$ cat src/rtl/multi_signal_generator.sv
// Multi-channel Wishbone signal generator: per-channel prescaler and phase
// accumulator producing square, sawtooth, triangle or PWM samples.
module multi_signal_generator #(
    parameter int NUM_CH  = 4,
    parameter int DATA_W  = 8,
    parameter int PRESC_W = 16
) (
    input  logic                     wb_clk_i,
    input  logic                     wb_rst_ni,
    input  logic                     wbs_cyc_i,
    input  logic                     wbs_stb_i,
    input  logic                     wbs_we_i,
    input  logic [3:0]               wbs_sel_i,
    input  logic [31:0]              wbs_adr_i,
    input  logic [31:0]              wbs_dat_i,
    output logic [31:0]              wbs_dat_o,
    output logic                     wbs_ack_o,
    output logic [NUM_CH*DATA_W-1:0] sample_o,
    output logic [NUM_CH-1:0]        wave_o,
    output logic                     irq_o
);

    typedef enum logic [1:0] {
        MODE_SQUARE = 2'd0,
        MODE_SAW    = 2'd1,
        MODE_TRI    = 2'd2,
        MODE_PWM    = 2'd3
    } mode_t;

    localparam logic [DATA_W-1:0] PH_MAX   = {DATA_W{1'b1}};
    localparam logic [DATA_W-1:0] PH_ONE   = DATA_W'(1);
    localparam logic [31:0]       ID_VALUE = {8'h5A, 8'(NUM_CH), 8'(DATA_W), 8'h01};

    logic [NUM_CH-1:0]  en_q, irq_en_q, dir_q, wrap_q;
    logic [NUM_CH-1:0]  dir_nx, wrap_set, ch_wr;
    mode_t              mode_q   [NUM_CH];
    logic [PRESC_W-1:0] div_q    [NUM_CH];
    logic [PRESC_W-1:0] presc_q  [NUM_CH];
    logic [PRESC_W-1:0] presc_nx [NUM_CH];
    logic [DATA_W-1:0]  duty_q   [NUM_CH];
    logic [DATA_W-1:0]  phase_q  [NUM_CH];
    logic [DATA_W-1:0]  phase_nx [NUM_CH];

    logic        wb_req, wb_wr, ch_space, sync_wr;
    logic [2:0]  ch_sel;
    logic [1:0]  reg_sel;
    logic [31:0] rdata;
    logic        unused_bits;

    assign wb_req      = wbs_cyc_i & wbs_stb_i & ~wbs_ack_o;
    assign wb_wr       = wb_req & wbs_we_i;
    assign ch_space    = ~wbs_adr_i[7];
    assign ch_sel      = wbs_adr_i[6:4];
    assign reg_sel     = wbs_adr_i[3:2];
    assign sync_wr     = wb_wr & wbs_adr_i[7] & (wbs_adr_i[6:2] == 5'd0);
    assign unused_bits = ^{wbs_adr_i[31:8], wbs_adr_i[1:0]};

    function automatic logic [31:0] byte_merge(input logic [31:0] old_val,
                                               input logic [31:0] new_val,
                                               input logic [3:0]  sel);
        logic [31:0] res;
        for (int b = 0; b < 4; b++)
            res[b*8 +: 8] = sel[b] ? new_val[b*8 +: 8] : old_val[b*8 +: 8];
        return res;
    endfunction

    always_comb begin
        rdata = '0;
        ch_wr = '0;
        for (int c = 0; c < NUM_CH; c++) begin
            ch_wr[c] = wb_wr & ch_space & (ch_sel == 3'(c));
            if (ch_space && ch_sel == 3'(c)) begin
                case (reg_sel)
                    2'd0: rdata = {28'd0, irq_en_q[c], mode_q[c], en_q[c]};
                    2'd1: rdata = 32'(div_q[c]);
                    2'd2: rdata = 32'(duty_q[c]);
                    default: begin
                        rdata     = 32'(phase_q[c]);
                        rdata[16] = wrap_q[c];
                    end
                endcase
            end
        end
        if (!ch_space && wbs_adr_i[6:2] == 5'd1)
            rdata = ID_VALUE;
    end

    always_ff @(posedge wb_clk_i) begin
        if (!wb_rst_ni) begin
            wbs_ack_o <= 1'b0;
            wbs_dat_o <= '0;
        end else begin
            wbs_ack_o <= wb_req;
            wbs_dat_o <= (wb_req && !wbs_we_i) ? rdata : '0;
        end
    end

    // Triangle reverses at the top without repeating it; the return to zero is its wrap.
    always_comb begin
        for (int c = 0; c < NUM_CH; c++) begin
            presc_nx[c] = presc_q[c] + PRESC_W'(1);
            phase_nx[c] = phase_q[c];
            dir_nx[c]   = dir_q[c];
            wrap_set[c] = 1'b0;
            if (!en_q[c] || (sync_wr && wbs_dat_i[c])) begin
                presc_nx[c] = '0;
                phase_nx[c] = '0;
                dir_nx[c]   = 1'b0;
            end else if (presc_q[c] >= div_q[c]) begin
                presc_nx[c] = '0;
                if (mode_q[c] == MODE_TRI) begin
                    if (!dir_q[c]) begin
                        if (phase_q[c] == PH_MAX) begin
                            phase_nx[c] = PH_MAX - PH_ONE;
                            dir_nx[c]   = 1'b1;
                        end else begin
                            phase_nx[c] = phase_q[c] + PH_ONE;
                        end
                    end else begin
                        phase_nx[c] = phase_q[c] - PH_ONE;
                        if (phase_q[c] == PH_ONE) begin
                            dir_nx[c]   = 1'b0;
                            wrap_set[c] = 1'b1;
                        end
                    end
                end else begin
                    phase_nx[c] = phase_q[c] + PH_ONE;
                    dir_nx[c]   = 1'b0;
                    wrap_set[c] = (phase_q[c] == PH_MAX);
                end
            end
        end
    end

    always_ff @(posedge wb_clk_i) begin
        if (!wb_rst_ni) begin
            en_q     <= '0;
            irq_en_q <= '0;
            dir_q    <= '0;
            wrap_q   <= '0;
            sample_o <= '0;
            wave_o   <= '0;
            irq_o    <= 1'b0;
            for (int c = 0; c < NUM_CH; c++) begin
                mode_q[c]  <= MODE_SQUARE;
                div_q[c]   <= '0;
                duty_q[c]  <= '0;
                presc_q[c] <= '0;
                phase_q[c] <= '0;
            end
        end else begin
            for (int c = 0; c < NUM_CH; c++) begin
                presc_q[c] <= presc_nx[c];
                phase_q[c] <= phase_nx[c];
                dir_q[c]   <= dir_nx[c];
                wrap_q[c]  <= wrap_set[c] |
                              (wrap_q[c] & ~(ch_wr[c] && reg_sel == 2'd3 && wbs_dat_i[16]));
                if (ch_wr[c] && reg_sel == 2'd0 && wbs_sel_i[0]) begin
                    en_q[c]     <= wbs_dat_i[0];
                    mode_q[c]   <= mode_t'(wbs_dat_i[2:1]);
                    irq_en_q[c] <= wbs_dat_i[3];
                end
                if (ch_wr[c] && reg_sel == 2'd1)
                    div_q[c] <= PRESC_W'(byte_merge(32'(div_q[c]), wbs_dat_i, wbs_sel_i));
                if (ch_wr[c] && reg_sel == 2'd2)
                    duty_q[c] <= DATA_W'(byte_merge(32'(duty_q[c]), wbs_dat_i, wbs_sel_i));

                if (!en_q[c]) begin
                    sample_o[c*DATA_W +: DATA_W] <= '0;
                    wave_o[c]                    <= 1'b0;
                end else begin
                    case (mode_q[c])
                        MODE_SQUARE: begin
                            sample_o[c*DATA_W +: DATA_W] <= {DATA_W{phase_q[c][DATA_W-1]}};
                            wave_o[c]                    <= phase_q[c][DATA_W-1];
                        end
                        MODE_SAW, MODE_TRI: begin
                            sample_o[c*DATA_W +: DATA_W] <= phase_q[c];
                            wave_o[c]                    <= phase_q[c][DATA_W-1];
                        end
                        default: begin
                            sample_o[c*DATA_W +: DATA_W] <= {DATA_W{phase_q[c] < duty_q[c]}};
                            wave_o[c]                    <= (phase_q[c] < duty_q[c]);
                        end
                    endcase
                end
            end
            irq_o <= |(wrap_q & irq_en_q);
        end
    end

endmodule

$ cat config.mk
export PLATFORM = ihp-sg13g2
export DESIGN_NAME = multi_signal_generator
export DESIGN_NICKNAME = d
export VERILOG_FILES = /design/src/rtl/multi_signal_generator.sv
export SDC_FILE = /design/constraint.sdc
export NUM_CORES = 1
export LEC_CHECK = 0
export ABC_AREA = 1
export ABC_CLOCK_PERIOD_IN_PS = 1600
export BUFFER_PORTS_ARGS = -buffer_cell sg13g2_buf_2
export CAP_MARGIN = 10
export CORE_MARGIN = 25
export CORE_UTILIZATION = 45
export DETAILED_ROUTE_END_ITERATION = 10
export PLACE_DENSITY_LB_ADDON = 0.1
export SLEW_MARGIN = 20
export SYNTH_ARGS = -nofsm -noshare
export SYNTH_HDL_FRONTEND = slang
export SYNTH_SLANG_ARGS = --single-unit
$ cat constraint.sdc
create_clock -name wb_clk_i -period 1.6 [get_ports wb_clk_i]
set_input_delay 0.08 -clock wb_clk_i [delete_from_list [all_inputs] [get_ports wb_clk_i]]
set_output_delay 0.08 -clock wb_clk_i [all_outputs]
set_load 0.005 [all_outputs]
* Word level (Yosys, flattened, before mapping)
Memories as Yosys holds them, arrays and structs flattened.
Index checks and enable logic that the tools add are counted.
** Word-level totals
- Output and inout bits :: 70
- Memory bits (writable) :: 200
- Memories kept :: 5
- Flip-flop bits (word level) :: 86
- Word-level logic and storage cells :: 340
- Bits of input ports :: 73
** Operators by class
- Add/sub/neg operators :: 12
- Eq/ne operators :: 23
- Bitwise gates (word level) :: 47
- Muxes and demuxes :: 151
- Reduce and logical (&&, ||, !) cells :: 69
- Order comparisons :: 8
** Memories
- div_q :: words 4, width 16, read ports 4, clocked after Yosys merged registers in 0, wr ports 4, RTL line 37 : logic [PRESC_W-1:0] div_q [NUM_CH];
- presc_q :: words 4, width 16, read ports 4, clocked after Yosys merged registers in 0, wr ports 4, RTL line 38 : logic [PRESC_W-1:0] presc_q [NUM_CH];
- duty_q :: words 4, width 8, read ports 4, clocked after Yosys merged registers in 0, wr ports 4, RTL line 40 : logic [DATA_W-1:0] duty_q [NUM_CH];
- phase_q :: words 4, width 8, read ports 4, clocked after Yosys merged registers in 0, wr ports 4, RTL line 41 : logic [DATA_W-1:0] phase_q [NUM_CH];
- mode_q :: words 4, width 2, read ports 4, clocked after Yosys merged registers in 0, wr ports 4, RTL line 36 : mode_t mode_q [NUM_CH];
** Operators with widths (number)
- $mux W8 :: 40
- $mux W16 :: 16
- $pmux W17 S3 :: 4
- $mux W32 :: 3
- $mux W1 :: 78
- $add A16 B1 Y16 const B :: 4
- $ge A16 B16 Y1 :: 4
- $pmux W8 S2 :: 4
- $logic_and A1 B1 Y1 :: 34
- $add A8 B1 Y8 const B :: 4
- $eq A8 B1 Y1 const B :: 4
- $eq A8 B8 Y1 const B :: 4
- $lt A8 B8 Y1 :: 4
- $sub A8 B1 Y8 const B :: 4
- $mux W31 :: 1
- $or A1 B1 Y1 :: 24
- $mux W17 :: 1
- $reduce_or A2 Y1 :: 8
- $reduce_or A3 Y1 :: 5
- $and A1 B1 Y1 :: 14
- $eq A2 B2 Y1 const B :: 6
- $eq A2 B1 Y1 const B :: 5
- $logic_not A2 Y1 :: 5
- $reduce_and A2 Y1 :: 5
- other kinds (11) :: 29

* Logic depth before layout (Yosys ltp)
Gate-level depths: netlist of the first run.
- Word-level depth :: 11
- Depth in mapped cells :: 20
- Mapped depth without buffers :: 19

* Worst setup path after synthesis of the first run
Ideal clock, no wire load.
- Path type :: flip-flop to flip-flop
- Start :: memory presc_q[3][0]
- End :: memory presc_q[3][15]
- Arrival time :: 1313 ps
- Buffers on the path :: 1
- Library setup time :: 119 ps
- Data required time :: 1481 ps
- Cell stages (with the launch flop) :: 16
- Setup slack :: 167 ps
- Period minus slack after synthesis :: 1433 ps
- Cell sequence :: dfrbpq_1 nand2_2 nor3_2 nand2_2 nor3_2 nand2_2 nor2_2 nand2_2 nor2_2 nand2_2 nor2b_2 and2_2 buf_8 nand2_2 xnor2_1 nor2_2
** RTL lines (RTL line)
- start, declared :: 38

==> results.sh, run 1 <==
export IMPL_status="completed"
export IMPL_core_mm2=0.0607
export IMPL_cts_tree="done"
export IMPL_nets=2643
export IMPL_finalCritPeriodShare=0.976
export IMPL_fin_total_pwr_mw=15.6
export IMPL_seq_area_frac_synth=0.474
export IMPL_placed_area_mm2=0.0305
export IMPL_clock_latency_ns=0.31
export IMPL_yosys_warnings=1
export IMPL_regArea_mm2=0.0132
export IMPL_ys_top_cells_by_area="dfrbpq_1, nand2_1, nor2_1"
export IMPL_hold_viol_final=0
export IMPL_path_clk_slew_ns=0.03
export IMPL_drtPass1Iterations=5
export IMPL_final_area_mm2=0.0338
export IMPL_netlist_instances=2043
export IMPL_drv_fanout=0
export IMPL_crit_path_end_kind="flop"
export IMPL_drv_cap=0
export IMPL_worstSetupPathType="flop to flop"
export IMPL_overflow=0
export IMPL_postLayoutCoreUtil=0.556
export IMPL_wl_per_cell_um=24.1
export IMPL_multi_input_area_mm2=0.0118
export IMPL_cpPeakStageDelay_ns=0.20
export IMPL_fin_crit_ns=1.56
export IMPL_synth_most_common_cell="nand2_1"
export IMPL_syn_avg_cell_area_um2=13.5
export IMPL_dp_hpwl_um=48800
export IMPL_initial_utilization=0.456
export IMPL_peakVddDrop_mv=9.16
export IMPL_maxSlewViolCount=0
export IMPL_die_area_mm2=0.0888
export IMPL_num_fill_cells=3523
export IMPL_p_per_area_mw_per_mm2=461
export IMPL_ios=143
export IMPL_critPathBufInv=0
export IMPL_p_leak_nw=1820
export IMPL_root_buffer="buf_8"
export IMPL_synthFlopType="dfrbpq_1"
export IMPL_cp_required_ns=1.79
export IMPL_start_kind="flop"
export IMPL_n_tap_cell=0
export IMPL_gp_congestion=0.528
export IMPL_ys_ff_latch=268
export IMPL_routed_wirelength_um=62000
export IMPL_drive_gt1_frac=0.126
export IMPL_rsz0062_at_grt="yes"
export IMPL_finalClockSkew_ns=0.00961
export IMPL_drc=0
export IMPL_critPathMaxFanout=4
export IMPL_synth_top_area_share=0.474
export IMPL_critPathMostFrequentCell="nand2_2"
export IMPL_max_freq_ghz=0.640
export IMPL_cts_buffers=43
export IMPL_cts_max_path_buffers=3
export IMPL_viasPerCell=5.55
export IMPL_path_cells="nand2_2, nor3_2, nand2_2, nor3_2, nand2_2, nor2_2, nand2_2, nor2_2, nand2_2, nor2b_2, and2_2, nand2_2, xnor2_1, nor2_2"
export IMPL_htree_levels=3
export IMPL_setup_viol=0
export IMPL_cts_sinks=268
export IMPL_first_global_vias=13900
export IMPL_antenna_found_initial=2
export IMPL_gr_usage_all_layers=0.0887
export IMPL_rows=65
export IMPL_ant_nets=0
export IMPL_crit_family="simple AND/OR/NAND/NOR gates"
export IMPL_syn_area_mm2=0.0277
export IMPL_port_buffers=89
export IMPL_vias=14300
export IMPL_synth_distinct_cells=35
export IMPL_arrival_ns=1.75
export IMPL_worst_pin_slew_ns=0.390
export IMPL_hold_path_class="input port to flop"
export IMPL_synth_common_cells="nand2_1, inv_1, dfrbpq_1"
export IMPL_dieWidth_um=298
export IMPL_grt_max_degree=9
export IMPL_drt_iter0_drc=807
export IMPL_syn_to_final_growth_pct=22.1
export IMPL_crit_path_top_delay_cell="dfrbpq_2"
export IMPL_die_h_um=298
export IMPL_yosys_area_top_type="dfrbpq_1"
export IMPL_relSlewSlack=0.845
export IMPL_grt_pass1_wl_um=93300
-- timing repair --
action | in CTS | in global routing
pin swaps | 0 | 44
setup buffers | 1 | 89
endpoints found under the setup margin | 7 | 173
hold endpoints to repair | 36 | 0
hold buffers | 13 | 0
resized for setup | 1 | 97
-- worst register-to-register path, stage delays in order (launching register included) --
cell and delay (ns):
dfrbpq_2 0.20, nand2_2 0.07, nor3_2 0.14, nand2_2 0.10, nor3_2 0.14, nand2_2 0.09, nor2_2 0.09, nand2_2 0.07
nor2_2 0.09, nand2_2 0.07, nor2b_2 0.07, and2_2 0.13, nand2_2 0.05, xnor2_1 0.10, nor2_2 0.05
-- stage by stage --
| step | setup WS [ns] | std cells | setup TNS [ns] | hold WS, ns |
|---|---|---|---|---|
| final | 0.0379 | 2576 | 0 | 0.0227 |
| after global routing | -0.106 | 2575 | -0.957 | 0.00200 |
| after CTS | 0.00643 | 2488 | 0 | 0.00256 |
| after detailed placement | -0.0158 | 2424 | -0.0424 | 0.278 |
| after global placement | 0.00348 | 2424 | 0 | 0.272 |
| after floorplan | 0.167 | 2319 | 0 | 0.183 |
-- sequential cells by signal (all words and copies together), names as in the netlist --
| name | flops |
|---|---|
| wbs_dat_o | 18 |
| div_q | 64 |
| dir_q | 4 |
| duty_q | 32 |
| mode_q | 8 |
| irq_en_q | 4 |
| wave_o | 4 |
| irq_o | 1 |
| phase_q | 32 |
| sample_o | 28 |
| wbs_ack_o | 1 |
| presc_q | 64 |
| en_q | 4 |
| wrap_q | 4 |
-- cell usage in the layout (no fill, tap or decap), drive strengths merged, types with 14 or more instances in the layout --
master  instances
a22oi         123
nor2          275
dfrbpq        268
nand3         122
o21ai         176
xnor2          14
nor3           82
nor2b          30
nand2         376
buf           398
a21oi          88
tiehi         268
inv           280
nand2b         16
-- layout make-up --
cell class	count	share of cell area
sequential	268	0.389
inverter	279	0.0456
clock buffer	49	0.0600
multi-input combinational	1338	0.350
timing repair buffer	362	0.0950
tie	278	0.0597
clock inverter	1	0.000322
antenna	1	0.000161
-- where the power goes --
part,total [mW],switching (mW),internal (mW)
registers,9.08,0.00138,9.08
logic,0.356,0.269,0.0871
clock network,6.14,2.10,4.03
total,15.6,2.37,13.2
-- final timing paths --
path	startpoint	to	slack, ns	depth (start not counted)
min reg2reg	presc_q[1][0]	presc_q[1][0]	0.28	1
min	wbs_dat_i[5]	div_q[3][5]	0.02	3
max	presc_q[3][0]	presc_q[3][15]	0.04	14
max reg2reg	presc_q[3][0]	presc_q[3][15]	0.04	14
-- logic make-up after synthesis --
family                 synth area share
AO/OA/AOI/OAI                     0.139
flip-flops                        0.474
XOR/XNOR                        0.00997
buffers and inverters             0.105
multiplexers                   0.000656
other                          0.000525
AND/OR/NAND/NOR                   0.271
-- routing by layer --
layer   routed length, um  share of wire  up-vias  global-route usage
Metal1                  -              -     7587                   -
Metal2              32700           0.53     6394               0.221
Metal3              26800           0.43      309               0.140
Metal4               2430          0.039        4             0.00279
Metal5                 40        0.00065        -                   0
Power figures use the tool's default switching activity.
==> run 2: changes to the inputs <==
--- a/config.mk
+++ b/config.mk
@@ -6,7 +6,7 @@
 export NUM_CORES = 1
 export LEC_CHECK = 0
 export ABC_AREA = 1
-export ABC_CLOCK_PERIOD_IN_PS = 1600
+export ABC_CLOCK_PERIOD_IN_PS = 1300
 export BUFFER_PORTS_ARGS = -buffer_cell sg13g2_buf_2
 export CAP_MARGIN = 10
 export CORE_MARGIN = 25
==> constraint.sdc (replaced) <==
create_clock -name wb_clk_i -period 1.3 [get_ports wb_clk_i]
set_input_delay 0.065 -clock wb_clk_i [delete_from_list [all_inputs] [get_ports wb_clk_i]]
set_output_delay 0.065 -clock wb_clk_i [all_outputs]
set_load 0.005 [all_outputs]
==> run 2 against run 1 <==
Effect of this change: the run now ends with negative setup slack unresolved; setup slack worse by 0.28 ns; critical endpoint is now presc_q[2][15]; wire length is 10% higher; die area stayed put; critical path type unchanged; design area is 16% higher; clock skew is 0.0029 ns lower; maximum frequency is 1.4% higher; combinational power is 54% higher; worst hold slack better by 0.0077 ns; sequential cell count stayed put.
==> results.sh, run 2 (synthesis gave the netlist of run 1 again) <==
export IMPL_status="finished, violations left"
export IMPL_violations="negative setup slack"
export IMPL_gr_usage_all_layers=0.0974
export IMPL_vias=15900
export IMPL_crit_path_top_delay_cell="dfrbpq_2"
export IMPL_cp_required_ns=1.48
export IMPL_die_h_um=298
export IMPL_fin_hold_ws_ns=0.0304
export IMPL_antenna_found_initial=0
export IMPL_final_common_cell="buf_1"
export IMPL_p_per_area_mw_per_mm2=494
export IMPL_gp_congestion=0.518
export IMPL_path_cells="buf_8, nand2_2, nor3_2, nand2_2, nor3_2, nand2_2, nor3_2, nand2_2, nor2_2, nand2_2, nor2_2, nand2_2, xor2_1, nor2_1"
export IMPL_path_clk_slew_ns=0.03
export IMPL_cts_sinks=268
export IMPL_postLayoutCoreUtil=0.643
export IMPL_p_leak_nw=1570
export IMPL_finalCritPeriodShare=1.19
export IMPL_peakVddDrop_mv=15.9
export IMPL_final_cell_mix="buf_1, tiehi, dfrbpq_1"
export IMPL_root_buffer="buf_8"
export IMPL_nets=3044
export IMPL_cts_max_path_buffers=3
export IMPL_hold_path_class="input port to flop"
export IMPL_first_global_vias=15500
export IMPL_htree_levels=3
export IMPL_core_mm2=0.0607
export IMPL_fin_crit_ns=1.54
export IMPL_fin_cells=2976
export IMPL_critPathMostFrequentCell="nand2_2"
export IMPL_drv_fanout=0
export IMPL_rsz0062_at_grt="yes"
export IMPL_worstSetupPathType="flop to flop"
export IMPL_drv_cap=0
export IMPL_rrSetupSlack_ns=-0.24
export IMPL_drive_gt1_frac=0.234
export IMPL_maxSlewViolCount=0
export IMPL_tns_ns=-18.23
export IMPL_drc=0
export IMPL_antennaDiodeCount=0
export IMPL_start_kind="flop"
export IMPL_grt_pass1_wl_um=103000
export IMPL_max_freq_ghz=0.649
export IMPL_drt_iter0_drc=933
export IMPL_wl_per_cell_um=22.9
export IMPL_finalClockSkew_ns=0.00672
export IMPL_fin_ws_ns=-0.241
export IMPL_cpPeakStageDelay_ns=0.20
export IMPL_dieWidth_um=298
export IMPL_drtPass1Iterations=5
export IMPL_dp_hpwl_um=51600
export IMPL_arrival_ns=1.72
export IMPL_num_fill_cells=3275
export IMPL_ios=143
export IMPL_viasPerCell=5.33
export IMPL_n_tap_cell=0
export IMPL_relSlewSlack=0.829
export IMPL_crit_path_end_kind="flop"
export IMPL_overflow=0
export IMPL_syn_to_final_growth_pct=41.0
export IMPL_clock_latency_ns=0.30
export IMPL_multi_input_area_mm2=0.0129
export IMPL_ant_nets=0
export IMPL_reg_top3="div_q x64, presc_q x64"
export IMPL_cts_buffers=43
export IMPL_cts_tree="done"
export IMPL_hold_viol_final=0
export IMPL_port_buffers=89
export IMPL_worst_pin_slew_ns=0.428
export IMPL_critPathMaxFanout=3
export IMPL_die_area_mm2=0.0888
export IMPL_routed_wirelength_um=68200
export IMPL_grt_max_degree=9
export IMPL_setup_viol=207
export IMPL_rows=65
export IMPL_pre_cts_ws_ns=-0.276
export IMPL_placedCellCount=2758
export IMPL_initial_utilization=0.456
export IMPL_regArea_mm2=0.0132
==> run 2: metal layers <==
layer   wire length [um]  vias up  part of all wire  global-route usage
Metal1                 -     8382                 -                   -
Metal5                35        -           0.00051                   0
Metal4              3310        9             0.049             0.00135
Metal3             28000      489              0.41               0.147
Metal2             36900     6995              0.54               0.252
==> run 2: metrics by stage <==
| step | power, mW | area [um2] |
|---|---|---|
| after floorplan | 11.5 | 29800 |
| after global placement | 11.7 | 33300 |
| after detailed placement | 11.7 | 33300 |
| after CTS | 19.3 | 37900 |
| after global routing | 19.7 | 39000 |
| final | 19.3 | 39000 |
==> run 2: worst max-delay path: cells and delay by family (launching register included) <==
kind                   cells  cell delay, ns
buffers and inverters      1            0.08
AND/OR/NAND/NOR           12            1.05
flip-flops                 1            0.20
XOR/XNOR                   1            0.10
==> run 2: layout make-up <==
cell class / count / share of cell area
clock buffers: 49 / 0.0519
repair buffers: 763 / 0.187
flip-flops and latches: 268 / 0.337
multi-input cells: 1338 / 0.330
tie cells: 278 / 0.0517
clock inverters: 1 / 0.000279
inverters: 279 / 0.0414
==> run 2: final timing paths <==
kind | end | cells past startpoint | start
max | presc_q[2][15] | 14 | presc_q[2][1]
max reg2reg | presc_q[2][15] | 14 | presc_q[2][1]
min reg2reg | div_q[1][12] | 2 | div_q[1][12]
min | div_q[3][5] | 3 | wbs_dat_i[5]
==> run 2: timing repair <==
item | 4_1_cts | 5_1_grt
endpoints found under the hold margin | 37 | 0
resized for setup | 244 | 208
pin swaps | 50 | 83
hold buffers | 10 | 0
setup buffers | 146 | 64
endpoints found under the setup margin | 219 | 264
==> run 2: power breakdown <==
part | total [mW] | internal, mW | switching [mW]
sequential | 11.2 | 11.2 | 0.00150
combinational | 0.547 | 0.182 | 0.364
clock | 7.54 | 4.97 | 2.57
total | 19.3 | 16.3 | 2.94
==> run 3: changes to the inputs <==
--- a/config.mk
+++ b/config.mk
@@ -12,6 +12,7 @@
 export CORE_MARGIN = 25
 export CORE_UTILIZATION = 45
 export DETAILED_ROUTE_END_ITERATION = 10
+export MAX_ROUTING_LAYER = Metal4
 export PLACE_DENSITY_LB_ADDON = 0.1
 export SLEW_MARGIN = 20
 export SYNTH_ARGS = -nofsm -noshare
==> run 3 against run 2 <==
Effect of this change: the flow still finishes with violations (negative setup slack); setup slack about the same; die area stayed put; cell count is 0.10% higher; first-iteration DRC count fell by 2.6%; sequential share of layout area barely moved; clock-buffer cell count did not move; via count about the same; sequential cell count unchanged; combinational power barely moved; design area barely moved; wire length about the same; sequential power barely moved.
==> results.sh, run 3 (synthesis gave the netlist of run 1 again) <==
export IMPL_placed_area_mm2=0.0333
export IMPL_antenna_found_initial=0
export IMPL_clock_latency_ns=0.30
export IMPL_final_cell_mix="buf_1, tiehi, dfrbpq_1"
export IMPL_p_per_area_mw_per_mm2=494
export IMPL_finalClockSkew_ns=0.00732
export IMPL_worst_pin_slew_ns=0.433
export IMPL_ant_nets=0
export IMPL_drv_cap=0
export IMPL_num_fill_cells=3274
export IMPL_syn_to_final_growth_pct=41.1
export IMPL_p_leak_nw=1570
export IMPL_gp_congestion=0.644
export IMPL_finalCritPeriodShare=1.19
export IMPL_drive_gt1_frac=0.234
export IMPL_initial_utilization=0.456
export IMPL_cts_buffers=43
export IMPL_path_clk_slew_ns=0.03
export IMPL_rows=65
export IMPL_hold_depth=3
export IMPL_arrival_ns=1.72
export IMPL_dp_hpwl_um=51600
export IMPL_antennaDiodeCount=0
export IMPL_reg_top3="div_q x64, presc_q x64"
export IMPL_viasPerCell=5.33
export IMPL_nets=3047
export IMPL_max_freq_ghz=0.649
export IMPL_fin_crit_ns=1.54
export IMPL_n_tap_cell=0
export IMPL_overflow=0
export IMPL_peakVddDrop_mv=18.3
export IMPL_first_global_vias=15600
export IMPL_worstSetupPathType="flop to flop"
export IMPL_grt_pass1_wl_um=103000
export IMPL_cp_required_ns=1.48
export IMPL_cpPeakStageDelay_ns=0.19
export IMPL_root_buffer="buf_8"
export IMPL_path_cells="buf_8, nand2_2, nor3_2, nand2_2, nor3_2, nand2_2, nor3_2, nand2_2, nor2_2, nand2_2, nor2_2, nand2_2, xor2_1, nor2_1"
export IMPL_drc=0
export IMPL_core_mm2=0.0607
export IMPL_worstReg2RegStart="presc_q[2][0]"
export IMPL_rsz0062_at_grt="yes"
export IMPL_crit_path_end_kind="flop"
export IMPL_min_from="wbs_dat_i[5]"
export IMPL_maxSlewViolCount=0
export IMPL_drt_iter0_drc=909
export IMPL_cts_max_path_buffers=3
export IMPL_wl_per_cell_um=22.9
export IMPL_port_buffers=89
export IMPL_setup_viol=187
export IMPL_wl_metal2_um=37100
export IMPL_grt_max_degree=9
export IMPL_gr_usage_all_layers=0.135
export IMPL_pre_cts_ws_ns=-0.276
export IMPL_fin_total_pwr_mw=19.3
export IMPL_htree_levels=3
export IMPL_wl_metal3_um=28000
export IMPL_reg2regPathDepth=14
export IMPL_drv_fanout=0
export IMPL_vias=15900
export IMPL_postLayoutCoreUtil=0.643
export IMPL_status="finished, violations left"
export IMPL_start_kind="flop"
export IMPL_cts_tree="done"
export IMPL_routed_wirelength_um=68200
export IMPL_crit_start="presc_q[2][0]"
export IMPL_hold_viol_final=0
export IMPL_final_area_mm2=0.0391
export IMPL_final_common_cell="buf_1"
export IMPL_die_area_mm2=0.0888
export IMPL_drtPass1Iterations=5
export IMPL_hold_path_class="input port to flop"
export IMPL_dieWidth_um=298
export IMPL_tns_ns=-17.19
export IMPL_relSlewSlack=0.827
export IMPL_fin_ws_ns=-0.241
export IMPL_violations="negative setup slack"
export IMPL_cts_sinks=268
export IMPL_top_layer="Metal4"
export IMPL_crit_path_top_delay_cell="dfrbpq_2"
export IMPL_ios=143
export IMPL_routed_wl_metal4_um=3110
export IMPL_critPathMaxFanout=3
export IMPL_die_h_um=298
export IMPL_critPathMostFrequentCell="nand2_2"
## run 3: cell count changes in the layout (fill, tap and decap cells not counted), sizes merged
cell  before  now
buf      802  805
## run 3: worst paths after layout
kind | endpoint | slack, ns
worst max-delay path | presc_q[2][15] | -0.24
worst min-delay path | div_q[3][5] | 0.02
worst max register to register | presc_q[2][15] | -0.24
worst min register to register | div_q[1][12] | 0.31
## run 3: worst max-delay path: cells and delay by family (launching register included)
kind	cells	cell delay (ns)
xor+xnor	1	0.10
buf+inv	1	0.08
flops	1	0.19
simple gates	12	1.06
## run 3: routing by layer
metal   track usage  up-vias
Metal2        0.253     7021
Metal4      0.00135        0
Metal3        0.147      464
Metal1            -     8383
Metal5            -        -
## run 3: power by group
part	switching (mW)	internal, mW
sequential	0.00151	11.2
clock	2.59	4.97
combinational	0.363	0.182
total	2.96	16.3
## run 3: through the flow
| stage | instances | hold WS, ns |
|---|---|---|
| CTS | 2956 | 0.00144 |
| finish | 2979 | 0.0238 |
| detailed placement | 2758 | 0.288 |
| global route | 2979 | 0.0101 |
| floorplan | 2319 | 0.168 |
| global placement | 2758 | 0.289 |
## run 3: timing repair
item,in CTS,in global routing
setup endpoints to repair,219,264
endpoints found under the hold margin,37,0
pin swaps,50,83
hold buffers,10,0
cloned,0,0
setup buffers,146,70
gates resized for setup,244,210
## run 3: layout make-up
type	count	area (um2)	area share
Clock inverter	1	10.9	0.000279
Clock buffer	49	2030	0.0519
Sequential cell	268	13200	0.337
Timing Repair Buffer	766	7320	0.187
Inverter	279	1620	0.0414
Multi-Input combinational cell	1338	12900	0.330
Tie cell	278	2020	0.0516
